<file path="config.mk">
export PLATFORM = asap7
export DESIGN_NAME = redirect_scoreboard
export DESIGN_NICKNAME = d
export VERILOG_FILES = /design/src/rtl/redirect_scoreboard_pkg.sv /design/src/rtl/redirect_port_match.sv /design/src/rtl/redirect_scoreboard.sv
export SDC_FILE = /design/constraint.sdc
export NUM_CORES = 1
export LEC_CHECK = 0
export CAP_MARGIN = 20
export CORE_MARGIN = 1.2
export CORE_UTILIZATION = 40
export CORNER = TC
export DETAILED_ROUTE_END_ITERATION = 7
export DONT_BUFFER_PORTS = 1
export HOLD_SLACK_MARGIN = 8.0
export SYNTH_ARGS = -nofsm -noshare
export SYNTH_HDL_FRONTEND = slang
export SYNTH_HIERARCHICAL = 1
export SYNTH_MINIMUM_KEEP_SIZE = 0
export SYNTH_SLANG_ARGS = --single-unit
export TNS_END_PERCENT = 50
</file>
<file path="constraint.sdc">
# times in ps, capacitances in fF
create_clock -name clk -period 570 [get_ports clk]
set_input_delay 57 -clock clk [delete_from_list [all_inputs] [get_ports clk]]
set_output_delay 57 -clock clk [all_outputs]
set_load 2 [all_outputs]
</file>
<file path="src/rtl/redirect_scoreboard_pkg.sv">
// Shared types and defaults for the redirect scoreboard (forwarding / load-use detection).
package redirect_scoreboard_pkg;

    localparam int DATA_W_DEF     = 32;
    localparam int REG_AW_DEF     = 5;
    localparam int N_RD_DEF       = 2;
    localparam int FWD_STAGES_DEF = 2;
    localparam int LOAD_LAT_DEF   = 1;

    // Entries carry a fixed-width index so one struct serves every REG_AW <= REG_AW_MAX.
    localparam int REG_AW_MAX = 8;

    localparam logic [REG_AW_MAX-1:0] REG_ZERO = '0;

    typedef struct packed {
        logic                  we;
        logic [REG_AW_MAX-1:0] rd;
        logic                  is_load;
    } stage_entry_t;

endpackage

</file>
<file path="src/rtl/redirect_port_match.sv">
// One read port: finds the youngest tracked stage writing rs and picks forward / load-use / regfile.
module redirect_port_match
    import redirect_scoreboard_pkg::*;
#(
    parameter int DATA_W     = DATA_W_DEF,
    parameter int REG_AW     = REG_AW_DEF,
    parameter int FWD_STAGES = FWD_STAGES_DEF,
    parameter int LOAD_LAT   = LOAD_LAT_DEF
) (
    input  stage_entry_t [FWD_STAGES-1:0]   entries,
    input  logic [REG_AW-1:0]               rs,
    input  logic                            rs_used,
    input  logic [FWD_STAGES*DATA_W-1:0]    stage_data,
    input  logic [DATA_W-1:0]               rf_data,
    output logic                            hit,
    output logic [DATA_W-1:0]               data,
    output logic                            load_use
);

    logic [REG_AW_MAX-1:0] rs_ext;
    logic [FWD_STAGES-1:0] match;

    assign rs_ext = REG_AW_MAX'(rs);

    for (genvar gi = 0; gi < FWD_STAGES; gi++) begin : g_match
        assign match[gi] = entries[gi].we && (entries[gi].rd != REG_ZERO)
                           && (entries[gi].rd == rs_ext) && rs_used;
    end

    // Scan youngest first; the first match decides and older stages are ignored.
    always_comb begin
        logic found;
        found    = 1'b0;
        hit      = 1'b0;
        load_use = 1'b0;
        data     = rf_data;
        for (int k = 0; k < FWD_STAGES; k++) begin
            if (match[k] && !found) begin
                found = 1'b1;
                if (entries[k].is_load && ((k + 1) <= LOAD_LAT)) begin
                    load_use = 1'b1;
                end else begin
                    hit  = 1'b1;
                    data = stage_data[k*DATA_W +: DATA_W];
                end
            end
        end
    end

endmodule

</file>
<file path="src/rtl/redirect_scoreboard.sv">
// Pipeline destination tracker with operand forwarding and load-use stall.
// Optional stall statistics counter enabled by defining REDIRECT_STATS_EN.
module redirect_scoreboard
    import redirect_scoreboard_pkg::*;
#(
    parameter int DATA_W     = DATA_W_DEF,
    parameter int REG_AW     = REG_AW_DEF,
    parameter int N_RD       = N_RD_DEF,
    parameter int FWD_STAGES = FWD_STAGES_DEF,
    parameter int LOAD_LAT   = LOAD_LAT_DEF
) (
    input  logic                          clk,
    input  logic                          rst,
    input  logic                          flush,
    input  logic                          id_valid,
    input  logic [N_RD*REG_AW-1:0]        id_rs,
    input  logic [N_RD-1:0]               id_rs_used,
    input  logic [REG_AW-1:0]             id_rd,
    input  logic                          id_we,
    input  logic                          id_is_load,
    input  logic [FWD_STAGES*DATA_W-1:0]  stage_data,
    input  logic [N_RD*DATA_W-1:0]        rf_data,
    output logic                          stall,
    output logic [N_RD-1:0]               fwd_hit,
    output logic [N_RD*DATA_W-1:0]        fwd_data,
    output logic [31:0]                   stall_cnt
);

    stage_entry_t [FWD_STAGES-1:0] entry_q, entry_d;
    logic [N_RD-1:0]               load_use;

    assign stall = id_valid && (|load_use);

    // A stalled instruction enters EX as a bubble; flush kills every in-flight write.
    always_comb begin
        entry_d         = entry_q;
        entry_d[0].we      = id_we && id_valid && !stall;
        entry_d[0].rd      = REG_AW_MAX'(id_rd);
        entry_d[0].is_load = id_is_load;
        for (int k = 1; k < FWD_STAGES; k++) begin
            entry_d[k] = entry_q[k-1];
        end
        if (flush) begin
            for (int k = 0; k < FWD_STAGES; k++) begin
                entry_d[k].we = 1'b0;
            end
        end
    end

    always_ff @(posedge clk or posedge rst) begin
        if (rst) begin
            entry_q <= '0;
        end else begin
            entry_q <= entry_d;
        end
    end

    for (genvar gi = 0; gi < N_RD; gi++) begin : g_port
        redirect_port_match #(
            .DATA_W     (DATA_W),
            .REG_AW     (REG_AW),
            .FWD_STAGES (FWD_STAGES),
            .LOAD_LAT   (LOAD_LAT)
        ) u_match (
            .entries    (entry_q),
            .rs         (id_rs[gi*REG_AW +: REG_AW]),
            .rs_used    (id_rs_used[gi]),
            .stage_data (stage_data),
            .rf_data    (rf_data[gi*DATA_W +: DATA_W]),
            .hit        (fwd_hit[gi]),
            .data       (fwd_data[gi*DATA_W +: DATA_W]),
            .load_use   (load_use[gi])
        );
    end

`ifdef REDIRECT_STATS_EN
    logic [31:0] stall_cnt_q, stall_cnt_d;

    always_comb begin
        stall_cnt_d = stall_cnt_q;
        if (stall && !flush && (stall_cnt_q != 32'hFFFF_FFFF)) begin
            stall_cnt_d = stall_cnt_q + 32'd1;
        end
    end

    always_ff @(posedge clk or posedge rst) begin
        if (rst) begin
            stall_cnt_q <= '0;
        end else begin
            stall_cnt_q <= stall_cnt_d;
        end
    end

    assign stall_cnt = stall_cnt_q;
`else
    assign stall_cnt = '0;
`endif

endmodule
</file>
==> results of run 1 <==
## power groups by stage
stage          combinational (mW)  sequential, mW  clock (mW)
3_3_place_gp               0.0397          0.0226           0
3_5_place_dp               0.0401          0.0226           0
4_1_cts                    0.0410          0.0220      0.0162
2_1_floorplan              0.0411          0.0226           0
5_1_grt                    0.0437          0.0221      0.0172
6_report                   0.0411          0.0220      0.0159
## registers in the layout, summed over array words and instances, names as in the netlist
signal and count:
entry_d 6, entry_q 7
## area by class of cell
type,count,area share
Timing Repair Buffer,16,0.0280
Inverter,219,0.206
Tie cell,61,0.0575
Multi-Input combinational cell,216,0.548
Sequential cell,13,0.106
Clock buffer,4,0.00628
Tap cell,76,0.0477
## placed cells by master, fill, tap and decap left out
cell type	instances
OA21x2_ASAP7_75t_R	1
BUFx2_ASAP7_75t_R	11
AO32x1_ASAP7_75t_R	64
INVx1_ASAP7_75t_R	219
BUFx3_ASAP7_75t_R	9
OA211x2_ASAP7_75t_R	4
TIEHIx1_ASAP7_75t_R	13
OR4x1_ASAP7_75t_R	8
NOR2x1_ASAP7_75t_R	8
AND2x2_ASAP7_75t_R	6
DFFASRHQNx1_ASAP7_75t_R	13
XOR2x2_ASAP7_75t_R	8
OR5x1_ASAP7_75t_R	2
OR3x1_ASAP7_75t_R	2
AND5x1_ASAP7_75t_R	4
OAI21x1_ASAP7_75t_R	2
NAND2x1_ASAP7_75t_R	4
AO21x1_ASAP7_75t_R	6
XNOR2x2_ASAP7_75t_R	16
TIELOx1_ASAP7_75t_R	48
AND4x1_ASAP7_75t_R	6
AOI21x1_ASAP7_75t_R	70
AND4x2_ASAP7_75t_R	1
NOR3x1_ASAP7_75t_R	4
## through the flow
step / setup WS [ps] / instances / hold slack [ps] / area (um^2)
2_1_floorplan: 219 / 565 / 46.6 / 47.2
3_3_place_gp: 144 / 594 / 46.7 / 45.6
6_report: 79.4 / 605 / 11.6 / 46.4
3_5_place_dp: 137 / 594 / 46.7 / 45.6
5_1_grt: 62.1 / 605 / 8.66 / 46.4
4_1_cts: 86.4 / 605 / 11.6 / 46.4
## worst max-delay path, stage by stage, from the launching register on
cell and delay (ps):
DFFASRHQNx1_ASAP7_75t_R 58, INVx1_ASAP7_75t_R 35, XNOR2x2_ASAP7_75t_R 35, AND4x1_ASAP7_75t_R 29
AND5x1_ASAP7_75t_R 38, BUFx3_ASAP7_75t_R 44, AOI21x1_ASAP7_75t_R 34, BUFx3_ASAP7_75t_R 54
AOI21x1_ASAP7_75t_R 36
## per-layer routing
layer,global-route usage,routed length (um),vias to the layer above
M5,0.0486,160,0
M6,0,0,0
M7,0,0,-
M1,-,-,1558
M2,0.163,398,1967
M4,0.0424,195,137
M3,0.169,544,357
## worst min path at each step
stage,start,end,cells past startpoint
global placement,id_rd[0],entry_d[11],0
detailed placement,id_rd[4],entry_d[15],0
floorplan,id_is_load,entry_d[10],0
CTS,id_rd[3],entry_d[14],1
finish,id_rd[2],entry_d[13],1
global route,id_rd[2],entry_d[13],1
==> flow_summary.html, run 1 <==
<table>
<tr><th>Metric</th><th>Value</th></tr>
<tr><th colspan="2">STA</th></tr>
<tr><td>Max-slew violation total from the final report</td><td>0</td></tr>
<tr><td>Shortest period the worst path allows</td><td>a little under 500 ps</td></tr>
<tr><td>Setup clock skew after layout</td><td>3.95 ps</td></tr>
<tr><td>Final count of hold timing violations</td><td>0</td></tr>
<tr><td>Achievable Freq</td><td>~2000 MHz</td></tr>
<tr><td>RSZ-0062 raised after global routing</td><td>no</td></tr>
<tr><td>Worst slew pin tran</td><td>~150 ps</td></tr>
<tr><td>Ratio of final minimum period to clock period</td><td>0.861</td></tr>
<tr><td>Aggregate negative setup slack</td><td>0 ps</td></tr>
<tr><td>Total setup violations reported at the end of the flow</td><td>0</td></tr>
<tr><td>Worst max-slew margin expressed relative to the limit</td><td>0.534</td></tr>
<tr><th colspan="2">Worst setup path</th></tr>
<tr><td>Critical path class</td><td>flip-flop to output port</td></tr>
<tr><td>Critical path arrival</td><td>between 400 and 500 ps</td></tr>
<tr><td>Worst setup path endpoint</td><td>fwd_data[52]</td></tr>
<tr><td>R2R Setup Slk</td><td>around 290 ps</td></tr>
<tr><td>Required @ worst endpoint</td><td>513 ps</td></tr>
<tr><td>Startpoint of the worst-slack reg-to-reg timing path</td><td>entry_d[14]</td></tr>
<tr><td>Category of the worst setup path capture point</td><td>output port</td></tr>
<tr><td>CP max FO</td><td>33</td></tr>
<tr><td>Source of the critical timing path</td><td>entry_d[12]</td></tr>
<tr><td>CP startpoint kind</td><td>flip-flop</td></tr>
<tr><td>Number of cells on the worst reg-to-reg path</td><td>7</td></tr>
<tr><td>Terminus of the critical flop-to-flop path</td><td>entry_q[9]</td></tr>
<tr><th colspan="2">Floorplan</th></tr>
<tr><td>Count of pins on the block boundary</td><td>250</td></tr>
<tr><td>Initial core utilization</td><td>0.415</td></tr>
<tr><td>Placeable Area</td><td>107 um^2</td></tr>
<tr><td>Die Y-Extent</td><td>13.0 um</td></tr>
<tr><td>Die area</td><td>168 um^2</td></tr>
<tr><td>Width of the chip</td><td>roughly 13 um</td></tr>
<tr><td>Number of rows created at floorplan</td><td>38</td></tr>
<tr><th colspan="2">Routing</th></tr>
<tr><td>Number of remaining DRC errors</td><td>0</td></tr>
<tr><td>Detailed-route vias per instance</td><td>6.64</td></tr>
<tr><td>Final WL</td><td>around 1.3 mm</td></tr>
<tr><td>Antenna Nets Post-Route</td><td>0</td></tr>
<tr><td>Violation count after the first detailed-routing iteration</td><td>81</td></tr>
<tr><td>Routed len/inst</td><td>2.15 um</td></tr>
<tr><td>Number of detailed-routing iterations run before antenna repair</td><td>3</td></tr>
<tr><td>Number of vias in the routed layout</td><td>4019</td></tr>
<tr><th colspan="2">Global route</th></tr>
<tr><td>First-pass GRT wire length</td><td>about 1.9 mm</td></tr>
<tr><td>GRT overflow</td><td>0</td></tr>
<tr><td>Pin count of the biggest net entering global routing</td><td>34</td></tr>
<tr><td>Number of global-route vias before repair</td><td>3883</td></tr>
<tr><td>Global-route total usage across every layer</td><td>0.0858</td></tr>
<tr><th colspan="2">Synthesis</th></tr>
<tr><td>Synth Instances</td><td>506</td></tr>
<tr><td>Syn Area/Cell</td><td>approximately 0.088 um^2</td></tr>
<tr><td>Synth Cell Area</td><td>44.6 um^2</td></tr>
<tr><td>Synth Warn #</td><td>34</td></tr>
<tr><th colspan="2">Clock tree</th></tr>
<tr><td>Clock sinks</td><td>13</td></tr>
<tr><td>CTS tree</td><td>done</td></tr>
<tr><td>Buffers from clock root to sink, at most</td><td>2</td></tr>
<tr><td># Post-CTS Setup Buffers</td><td>0</td></tr>
<tr><td>H-tree Lvls</td><td>1</td></tr>
<tr><td>Number of CTS-inserted buffers</td><td>3</td></tr>
<tr><td>Clock slew at the register clock pins of the worst setup and hold paths</td><td>roughly 26 ps</td></tr>
<tr><td>Source-to-sink clock delay at the later pin of the worst-skew pair</td><td>approximately 42 ps</td></tr>
<tr><td>Post-cts hold buffer count</td><td>7</td></tr>
<tr><td>Clock tree root buffer cell</td><td>BUFx2_ASAP7_75t_R</td></tr>
<tr><td>Post-CTS resize count</td><td>0</td></tr>
<tr><th colspan="2">Pwr</th></tr>
<tr><td>Leakage power figure</td><td>32.3 nW</td></tr>
<tr><td>Power density relative to cell area</td><td>between 1500 and 2000 mW/mm^2</td></tr>
<tr><td>Cell Int Power</td><td>0.0456 mW</td></tr>
<tr><td>Switching share of total power</td><td>0.422</td></tr>
<tr><td>Max rail drop VDD</td><td>556 uV</td></tr>
<tr><td>Clock power frac</td><td>0.202</td></tr>
<tr><td>Comb pwr share</td><td>0.520</td></tr>
<tr><td>Total power</td><td>0.0791 mW</td></tr>
<tr><td>Portion of total power attributed to sequential cells</td><td>0.279</td></tr>
<tr><td>Net switching power of the design</td><td>0.0334 mW</td></tr>
<tr><th colspan="2">Layout</th></tr>
<tr><td>Ant. Diodes</td><td>0</td></tr>
<tr><td>Number of nets in the layout</td><td>681</td></tr>
<tr><td>Final core utilization</td><td>0.432</td></tr>
<tr><td>Post-synthesis to final-layout area growth</td><td>3.98%</td></tr>
<tr><td>Register area</td><td>4.93 um^2</td></tr>
<tr><td>Count of filler cells inserted in the layout</td><td>615</td></tr>
<tr><td>Multi-input gate area</td><td>~25 um^2</td></tr>
<tr><td>Fraction of layout cells with a size suffix above 1</td><td>0.106</td></tr>
<tr><th colspan="2">Min path</th></tr>
<tr><td>Path class of the lowest-slack min-delay path</td><td>input pin to flip-flop</td></tr>
<tr><th colspan="2">Placed design</th></tr>
<tr><td>Routability congestion estimate</td><td>~0.55</td></tr>
<tr><td>DP Wirelength</td><td>1.09 mm</td></tr>
<tr><td>Count of buffers inserted at the top-level ports</td><td>0</td></tr>
<tr><th colspan="2">Outcome</th></tr>
<tr><td>Result of the run</td><td>finished, final reports clean</td></tr>
<tr><th colspan="2">Run</th></tr>
<tr><td>Max-cap viol count</td><td>0</td></tr>
</table>
Note: power is estimated with default switching activity, not from simulation.
==> run 2: changes to the inputs <==
--- a/config.mk
+++ b/config.mk
@@ -5,6 +5,7 @@
 export SDC_FILE = /design/constraint.sdc
 export NUM_CORES = 1
 export LEC_CHECK = 0
+export ABC_AREA = 1
 export CAP_MARGIN = 20
 export CORE_MARGIN = 1.2
 export CORE_UTILIZATION = 40
@@ -12,6 +13,7 @@
 export DETAILED_ROUTE_END_ITERATION = 7
 export DONT_BUFFER_PORTS = 1
 export HOLD_SLACK_MARGIN = 8.0
+export PLACE_DENSITY = 0.55
 export SYNTH_ARGS = -nofsm -noshare
 export SYNTH_HDL_FRONTEND = slang
 export SYNTH_HIERARCHICAL = 1
==> run 2 against run 1 <==
  * Area after synthesis rose by 80%
  * Setup slack improved by 14 ps
  * Combinational power rose by 55%
  * Clock skew down 2.3 ps
  * Synthesized cell count grew 29%
  * Total power is 41% higher
  * Global-route usage about the same
  * Cell count grew 26%
  * Clock power is 64% higher
  * Die area up 64%
  * Critical endpoint is now stall
  * Wire length rose by 53%
==> flow_summary.html, run 2 <==
<table>
<tr><th>Metric</th><th>Value</th></tr>
<tr><th colspan="2">Outcome</th></tr>
<tr><td>Result of the run</td><td>finished, final reports clean</td></tr>
<tr><th colspan="2">Floorplan</th></tr>
<tr><td>Placeable Area</td><td>194 um^2</td></tr>
<tr><td>Die area</td><td>between 200 and 300 um^2</td></tr>
<tr><td>Initial core utilization</td><td>0.415</td></tr>
<tr><td>Width of the chip</td><td>approximately 17 um</td></tr>
<tr><td>Number of rows created at floorplan</td><td>51</td></tr>
<tr><td>Count of pins on the block boundary</td><td>250</td></tr>
<tr><td>Die Y-Extent</td><td>16.6 um</td></tr>
<tr><th colspan="2">Clock tree</th></tr>
<tr><td>Clock slew at the register clock pins of the worst setup and hold paths</td><td>18 ps</td></tr>
<tr><td>Buffers from clock root to sink, at most</td><td>2</td></tr>
<tr><td>Number of CTS-inserted buffers</td><td>3</td></tr>
<tr><td># Post-CTS Setup Buffers</td><td>0</td></tr>
<tr><td>CTS tree</td><td>done</td></tr>
<tr><td>Clock sinks</td><td>13</td></tr>
<tr><td>Clock tree root buffer cell</td><td>BUFx4_ASAP7_75t_R</td></tr>
<tr><td>Post-CTS resize count</td><td>0</td></tr>
<tr><td>H-tree Lvls</td><td>1</td></tr>
<tr><td>Post-cts hold buffer count</td><td>12</td></tr>
<tr><td>Source-to-sink clock delay at the later pin of the worst-skew pair</td><td>around 50 ps</td></tr>
<tr><th colspan="2">Layout</th></tr>
<tr><td>Most common cell after layout, fill and taps aside</td><td>NAND3x1_ASAP7_75t_R</td></tr>
<tr><td>Number of nets in the layout</td><td>813</td></tr>
<tr><td>Post-synthesis to final-layout area growth</td><td>1.29%</td></tr>
<tr><td>Most frequent cells in the layout</td><td>131 x NAND3x1_ASAP7_75t_R, 95 x NOR2x1_ASAP7_75t_R, 70 x NAND2x2_ASAP7_75t_R</td></tr>
<tr><td>Max reg flops</td><td>7</td></tr>
<tr><td>Final core utilization</td><td>0.420</td></tr>
<tr><td>Largest register by flop count</td><td>entry_q</td></tr>
<tr><td>Ant. Diodes</td><td>0</td></tr>
<tr><td>Fraction of layout cells with a size suffix above 1</td><td>0.209</td></tr>
<tr><th colspan="2">Worst setup path</th></tr>
<tr><td>Critical path arrival</td><td>420 ps</td></tr>
<tr><td>CP peak stage delay</td><td>69 ps</td></tr>
<tr><td>Source of the critical timing path</td><td>entry_d[14]</td></tr>
<tr><td>Startpoint of the worst-slack reg-to-reg timing path</td><td>entry_d[14]</td></tr>
<tr><td>CP max FO</td><td>33</td></tr>
<tr><td>Critical path's slowest cell</td><td>BUFx3_ASAP7_75t_R</td></tr>
<tr><td>Required @ worst endpoint</td><td>513 ps</td></tr>
<tr><td>Crit-path cells</td><td>INVx1 &gt; NOR2x1 &gt; AND2x2 &gt; OAI21x1 &gt; BUFx3 &gt; NAND2x1 &gt; NOR2x1 &gt; INVx1 &gt; AOI21x1</td></tr>
<tr><td>Critical path class</td><td>flip-flop to output port</td></tr>
<tr><td>CP startpoint kind</td><td>flip-flop</td></tr>
<tr><td>Category of the worst setup path capture point</td><td>output port</td></tr>
<tr><th colspan="2">STA</th></tr>
<tr><td>Setup clock skew after layout</td><td>1.64 ps</td></tr>
<tr><td>Shortest period the worst path allows</td><td>477 ps</td></tr>
<tr><td>Worst max-slew margin expressed relative to the limit</td><td>0.280</td></tr>
<tr><td>Max-slew violation total from the final report</td><td>0</td></tr>
<tr><td>RSZ-0062 raised after global routing</td><td>no</td></tr>
<tr><td>Final count of hold timing violations</td><td>0</td></tr>
<tr><td>Setup WS post-layout</td><td>approximately 93 ps</td></tr>
<tr><td>Total setup violations reported at the end of the flow</td><td>0</td></tr>
<tr><td>Worst slew pin tran</td><td>230 ps</td></tr>
<tr><td>Ratio of final minimum period to clock period</td><td>0.836</td></tr>
<tr><td>Achievable Freq</td><td>2100 MHz</td></tr>
<tr><td>Aggregate negative setup slack</td><td>0 ps</td></tr>
<tr><th colspan="2">Routing</th></tr>
<tr><td>Violation count after the first detailed-routing iteration</td><td>77</td></tr>
<tr><td>Number of vias in the routed layout</td><td>5388</td></tr>
<tr><td>Final WL</td><td>1.99 mm</td></tr>
<tr><td>Antenna Nets Post-Route</td><td>0</td></tr>
<tr><td>Routed len/inst</td><td>2.60 um</td></tr>
<tr><td>Number of remaining DRC errors</td><td>0</td></tr>
<tr><td>Detailed-route vias per instance</td><td>slightly above 7</td></tr>
<tr><td>Number of detailed-routing iterations run before antenna repair</td><td>3</td></tr>
<tr><th colspan="2">Pwr</th></tr>
<tr><td>Max rail drop VDD</td><td>756 uV</td></tr>
<tr><td>Power density relative to cell area</td><td>1370 mW/mm^2</td></tr>
<tr><td>Leakage power figure</td><td>between 50 and 60 nW</td></tr>
<tr><th colspan="2">Run</th></tr>
<tr><td>Max-cap viol count</td><td>0</td></tr>
<tr><th colspan="2">Global route</th></tr>
<tr><td>Number of global-route vias before repair</td><td>5205</td></tr>
<tr><td>Pin count of the biggest net entering global routing</td><td>36</td></tr>
<tr><td>Global-route total usage across every layer</td><td>0.0858</td></tr>
<tr><td>First-pass GRT wire length</td><td>3.02 mm</td></tr>
<tr><td>GRT overflow</td><td>0</td></tr>
<tr><th colspan="2">Synthesis</th></tr>
<tr><td>Syn Area/Cell</td><td>0.123 um^2</td></tr>
<tr><td>Synth Cell Area</td><td>80.5 um^2</td></tr>
<tr><td>Synth Warn #</td><td>34</td></tr>
<tr><td>Synth Instances</td><td>655</td></tr>
<tr><th colspan="2">Placed design</th></tr>
<tr><td>Worst setup timing slack at the placement stage</td><td>163 ps</td></tr>
<tr><td>DP Wirelength</td><td>1.72 mm</td></tr>
<tr><td>Count of buffers inserted at the top-level ports</td><td>0</td></tr>
<tr><td>Routability congestion estimate</td><td>0.561</td></tr>
<tr><th colspan="2">Min path</th></tr>
<tr><td>Path class of the lowest-slack min-delay path</td><td>input pin to asynchronous set/reset pin</td></tr>
</table>
run 2: worst max-delay path: cells and delay by family (launching register included):
| family | cells | cell delay, ps |
|---|---|---|
| AO/OA/AOI/OAI | 2 | 50 |
| buffers and inverters | 3 | 132 |
| flip-flops | 1 | 57 |
| AND/OR/NAND/NOR | 4 | 95 |
run 2: path summary, 6_finish.rpt:
path | depth (start not counted) | endpoint | slack [ps]
hold reg to reg | 1 | entry_q[15] | 56
setup reg to reg | 10 | entry_q[9] | 176
setup / recovery | 9 | stall | 93
min in group clk | 2 | entry_q[19] | 14
max in group asynchronous | 1 | entry_d[13] | 537
hold / removal | 1 | entry_q[19] | 12
run 2: layer usage:
layer,wire length [um],track usage,part of all wire,vias to the layer above
M7,0,0,0,-
M6,0,0,0,0
M5,180,0.0415,0.091,0
M4,271,0.0506,0.14,138
M3,842,0.154,0.42,388
M2,693,0.176,0.35,2801
M1,-,-,-,2061
run 2: area by class of cell:
cell class	count	area [um^2]
Tap cell	102	2.97
Multi-Input combinational cell	508	65.8
Fill cell	1037	113
Timing Repair Buffer	27	2.41
Tie cell	63	2.76
Clock buffer	4	0.510
Inverter	46	2.17
Sequential cell	13	4.93
run 2: power breakdown:
| group | total [mW] | switching, mW | leakage, nW | internal [mW] |
|---|---|---|---|---|
| combinational | 0.0637 | 0.0451 | 56.2 | 0.0185 |
| sequential | 0.0222 | 0.000467 | 2.28 | 0.0217 |
| clock | 0.0260 | 0.00917 | 0.665 | 0.0168 |
| total | 0.112 | 0.0548 | 59.1 | 0.0570 |
run 2: metrics by stage:
stage	cell area (um^2)	hold slack [ps]	total power [mW]	cells
after detailed placement	80.1	46.7	0.0853	746
after floorplan	83.1	46.6	0.0868	716
final	81.5	12.4	0.112	763
after CTS	81.4	9.06	0.112	762
after global routing	81.5	12.9	0.117	763
after global placement	80.1	46.7	0.0847	746
==> run 3: changes to the inputs <==
--- a/config.mk
+++ b/config.mk
@@ -13,7 +13,7 @@
 export DETAILED_ROUTE_END_ITERATION = 7
 export DONT_BUFFER_PORTS = 1
 export HOLD_SLACK_MARGIN = 8.0
-export PLACE_DENSITY = 0.55
+export PLACE_DENSITY = 0.57
 export SYNTH_ARGS = -nofsm -noshare
 export SYNTH_HDL_FRONTEND = slang
 export SYNTH_HIERARCHICAL = 1
==> constraint.sdc (replaced) <==
# times in ps, capacitances in fF
create_clock -name clk -period 401 [get_ports clk]
set_input_delay 40.1 -clock clk [delete_from_list [all_inputs] [get_ports clk]]
set_output_delay 40.1 -clock clk [all_outputs]
set_load 2 [all_outputs]
==> run 3 against run 2 <==
  * Wire length rose by 7.3%
  * Register-to-register slack worse by 97 ps
  * Critical path type unchanged
  * Count of clock-buffer cells in the layout is the same
  * Sequential share of layout area fell by 0.47 points
  * Non-clock buffer count up 26
  * First-iteration DRC count rose by 27%
  * Via count grew 3.3%
==> flow_summary.html, run 3 (synthesis gave the netlist of run 2 again) <==
<table>
<tr><th>Metric</th><th>Value</th></tr>
<tr><th colspan="2">Global route</th></tr>
<tr><td>Pin count of the biggest net entering global routing</td><td>39</td></tr>
<tr><td>M2 usage in global routing</td><td>0.183</td></tr>
<tr><td>Global-route total usage across every layer</td><td>0.0888</td></tr>
<tr><td>First-pass GRT wire length</td><td>3.14 mm</td></tr>
<tr><td>GRT M4 Usage</td><td>0.0552</td></tr>
<tr><td>Most congested layer reported by global routing</td><td>M2</td></tr>
<tr><td>Number of global-route vias before repair</td><td>5345</td></tr>
<tr><td>GRT overflow</td><td>0</td></tr>
<tr><td>M3 Usage GRT</td><td>0.164</td></tr>
<tr><th colspan="2">Clock tree</th></tr>
<tr><td>Clock tree root buffer cell</td><td>BUFx4_ASAP7_75t_R</td></tr>
<tr><td>CTS tree</td><td>done</td></tr>
<tr><td>H-tree Lvls</td><td>1</td></tr>
<tr><td>Clock sinks</td><td>13</td></tr>
<tr><td>Number of CTS-inserted buffers</td><td>3</td></tr>
<tr><td>Clock slew at the register clock pins of the worst setup and hold paths</td><td>17 ps</td></tr>
<tr><td>Buffers from clock root to sink, at most</td><td>2</td></tr>
<tr><td>Source-to-sink clock delay at the later pin of the worst-skew pair</td><td>48 ps</td></tr>
<tr><th colspan="2">Worst setup path</th></tr>
<tr><td>Critical path arrival</td><td>roughly 360 ps</td></tr>
<tr><td>Most used cell along the critical path</td><td>NAND2x2_ASAP7_75t_R</td></tr>
<tr><td>CP startpoint kind</td><td>flip-flop</td></tr>
<tr><td>Critical path class</td><td>flip-flop to output port</td></tr>
<tr><td>CP max FO</td><td>19</td></tr>
<tr><td>Terminus of the critical flop-to-flop path</td><td>entry_q[9]</td></tr>
<tr><td>Number of cells on the worst reg-to-reg path</td><td>11</td></tr>
<tr><td>Category of the worst setup path capture point</td><td>output port</td></tr>
<tr><td>Startpoint of the worst-slack reg-to-reg timing path</td><td>entry_d[11]</td></tr>
<tr><td>Crit-path cells</td><td>INVx2 &gt; BUFx3 &gt; XNOR2x2 &gt; NAND2x2 &gt; NOR2x2 &gt; NAND3x2 &gt; NAND2x2 &gt; BUFx12f &gt; NAND2x2 &gt; OAI21x1</td></tr>
<tr><td>CP peak stage delay</td><td>61 ps</td></tr>
<tr><td>Required @ worst endpoint</td><td>361 ps</td></tr>
<tr><td>R2R Setup Slk</td><td>79 ps</td></tr>
<tr><td>Critical path's slowest cell</td><td>DFFASRHQNx1_ASAP7_75t_R</td></tr>
<tr><th colspan="2">Pwr</th></tr>
<tr><td>Portion of total power attributed to sequential cells</td><td>0.201</td></tr>
<tr><td>Total power</td><td>0.159 mW</td></tr>
<tr><td>Comb pwr share</td><td>0.625</td></tr>
<tr><td>Leakage power figure</td><td>69.7 nW</td></tr>
<tr><td>Max rail drop VDD</td><td>854 uV</td></tr>
<tr><td>Power density relative to cell area</td><td>roughly 1800 mW/mm^2</td></tr>
<tr><td>Net switching power of the design</td><td>0.0816 mW</td></tr>
<tr><td>Switching share of total power</td><td>0.514</td></tr>
<tr><td>Clock power frac</td><td>0.174</td></tr>
<tr><td>Cell Int Power</td><td>~0.077 mW</td></tr>
<tr><th colspan="2">Floorplan</th></tr>
<tr><td>Width of the chip</td><td>~17 um</td></tr>
<tr><td>Placeable Area</td><td>194 um^2</td></tr>
<tr><td>Count of pins on the block boundary</td><td>250</td></tr>
<tr><td>Die area</td><td>around 280 um^2</td></tr>
<tr><td>Number of rows created at floorplan</td><td>51</td></tr>
<tr><td>Initial core utilization</td><td>0.415</td></tr>
<tr><td>Die Y-Extent</td><td>approximately 17 um</td></tr>
<tr><th colspan="2">Layout</th></tr>
<tr><td>Post-synthesis to final-layout area growth</td><td>9.80%</td></tr>
<tr><td>Summed area of non-filler cells in the final layout</td><td>88.4 um^2</td></tr>
<tr><td>Number of nets in the layout</td><td>839</td></tr>
<tr><td>Max reg flops</td><td>7</td></tr>
<tr><td>Final core utilization</td><td>0.455</td></tr>
<tr><td>Largest register by flop count</td><td>entry_q</td></tr>
<tr><td>Most frequent cells in the layout</td><td>107 x NAND3x1_ASAP7_75t_R, 95 x NOR2x1_ASAP7_75t_R, 70 x NAND2x2_ASAP7_75t_R</td></tr>
<tr><td>Fraction of layout cells with a size suffix above 1</td><td>0.284</td></tr>
<tr><td>Ant. Diodes</td><td>0</td></tr>
<tr><td>Most common cell after layout, fill and taps aside</td><td>NAND3x1_ASAP7_75t_R</td></tr>
<tr><th colspan="2">STA</th></tr>
<tr><td>Setup clock skew after layout</td><td>1.59 ps</td></tr>
<tr><td>Worst hold slack</td><td>9.37 ps</td></tr>
<tr><td>Worst max-slew margin expressed relative to the limit</td><td>0.609</td></tr>
<tr><td>Final count of hold timing violations</td><td>0</td></tr>
<tr><td>Ratio of final minimum period to clock period</td><td>0.995</td></tr>
<tr><td>RSZ-0062 raised after global routing</td><td>yes</td></tr>
<tr><td>Shortest period the worst path allows</td><td>399 ps</td></tr>
<tr><td>Achievable Freq</td><td>2510 MHz</td></tr>
<tr><td>Total setup violations reported at the end of the flow</td><td>0</td></tr>
<tr><td>Setup WS post-layout</td><td>a little over 2 ps</td></tr>
<tr><td>Max-slew violation total from the final report</td><td>0</td></tr>
<tr><td>Worst slew pin tran</td><td>between 100 and 150 ps</td></tr>
<tr><th colspan="2">Placed design</th></tr>
<tr><td>Count of buffers inserted at the top-level ports</td><td>0</td></tr>
<tr><td>Worst setup timing slack at the placement stage</td><td>30.9 ps</td></tr>
<tr><td>Routability congestion estimate</td><td>0.572</td></tr>
<tr><td>Placed Instance Area</td><td>81.5 um^2</td></tr>
<tr><td>DP Wirelength</td><td>1.81 mm</td></tr>
<tr><th colspan="2">Outcome</th></tr>
<tr><td>Result of the run</td><td>finished, final reports clean</td></tr>
<tr><th colspan="2">Routing</th></tr>
<tr><td>Final WL</td><td>around 2.1 mm</td></tr>
<tr><td>Antenna Nets Post-Route</td><td>0</td></tr>
<tr><td>Routed len/inst</td><td>2.70 um</td></tr>
<tr><td>Detailed-route vias per instance</td><td>7.06</td></tr>
<tr><td>Number of vias in the routed layout</td><td>5568</td></tr>
<tr><td>Number of remaining DRC errors</td><td>0</td></tr>
<tr><td>Violation count after the first detailed-routing iteration</td><td>98</td></tr>
<tr><td>Number of detailed-routing iterations run before antenna repair</td><td>3</td></tr>
<tr><th colspan="2">Min path</th></tr>
<tr><td>Path class of the lowest-slack min-delay path</td><td>input pin to flip-flop</td></tr>
<tr><td>Number of cells on the worst hold path</td><td>2</td></tr>
<tr><td>Hold endpoint</td><td>entry_d[15]</td></tr>
<tr><td>Worst Min Path Start</td><td>id_rd[4]</td></tr>
<tr><th colspan="2">Run</th></tr>
<tr><td>Max-cap viol count</td><td>0</td></tr>
</table>
## run 3: cell count changes in the layout (fill, tap and decap cells not counted), sizes merged
cell	delta
BUF	+26
## run 3: worst max-delay path by stage
stage	cells after the start	slack [ps]	start	endpoint
2_1_floorplan	10	72	entry_d[14]	fwd_data[10]
3_3_place_gp	9	36	entry_d[14]	fwd_data[1]
3_5_place_dp	9	31	entry_d[14]	fwd_data[38]
4_1_cts	9	2	entry_d[11]	fwd_data[32]
5_1_grt	11	-10	entry_d[15]	fwd_data[56]
6_report	10	2	entry_d[11]	fwd_data[60]
## run 3: power by group through the flow
stage	registers, mW	logic (mW)	clock network [mW]
detailed placement	0.0323	0.0908	0
floorplan	0.0321	0.0912	0
CTS	0.0317	0.0937	0.0280
global route	0.0319	0.104	0.0295
finish	0.0319	0.0991	0.0277
global placement	0.0323	0.0900	0
## run 3: critical path, delay by kind of cell (launching register included)
family | cells | cell delay (ps)
flops | 1 | 61
buf+inv | 3 | 65
simple gates | 5 | 100
xor+xnor | 1 | 42
compound gates | 1 | 17
## run 3: timing repair
action	in CTS	in global routing
hold buffers	17	1
setup buffers	2	8
setup endpoints to repair	65	63
endpoints found under the hold margin	21	1
pin swaps	2	7
cloned	0	1
gates resized for setup	5	55
## run 3: through the flow
step	setup TNS, ps	std cells
final	0	789
after global routing	-84.9	789
after CTS	0	779
after detailed placement	0	756
after global placement	0	756
after floorplan	0	716
## run 3: metal layers
metal  vias to the layer above  routed length [um]
M1                        2095                   -
M4                         108                 317
M3                         414                 928
M7                           -                   0
M2                        2951                 735
M6                           0                   0
M5                           0                 151
## run 3: cell type report
| type | count | area [um^2] |
|---|---|---|
| multi-input combinational | 508 | 68.9 |
| tie | 63 | 2.76 |
| clock buffer | 4 | 0.379 |
| fill | 987 | 106 |
| sequential | 13 | 4.93 |
| tap | 102 | 2.97 |
| timing repair buffer | 53 | 6.12 |
| inverter | 46 | 2.29 |
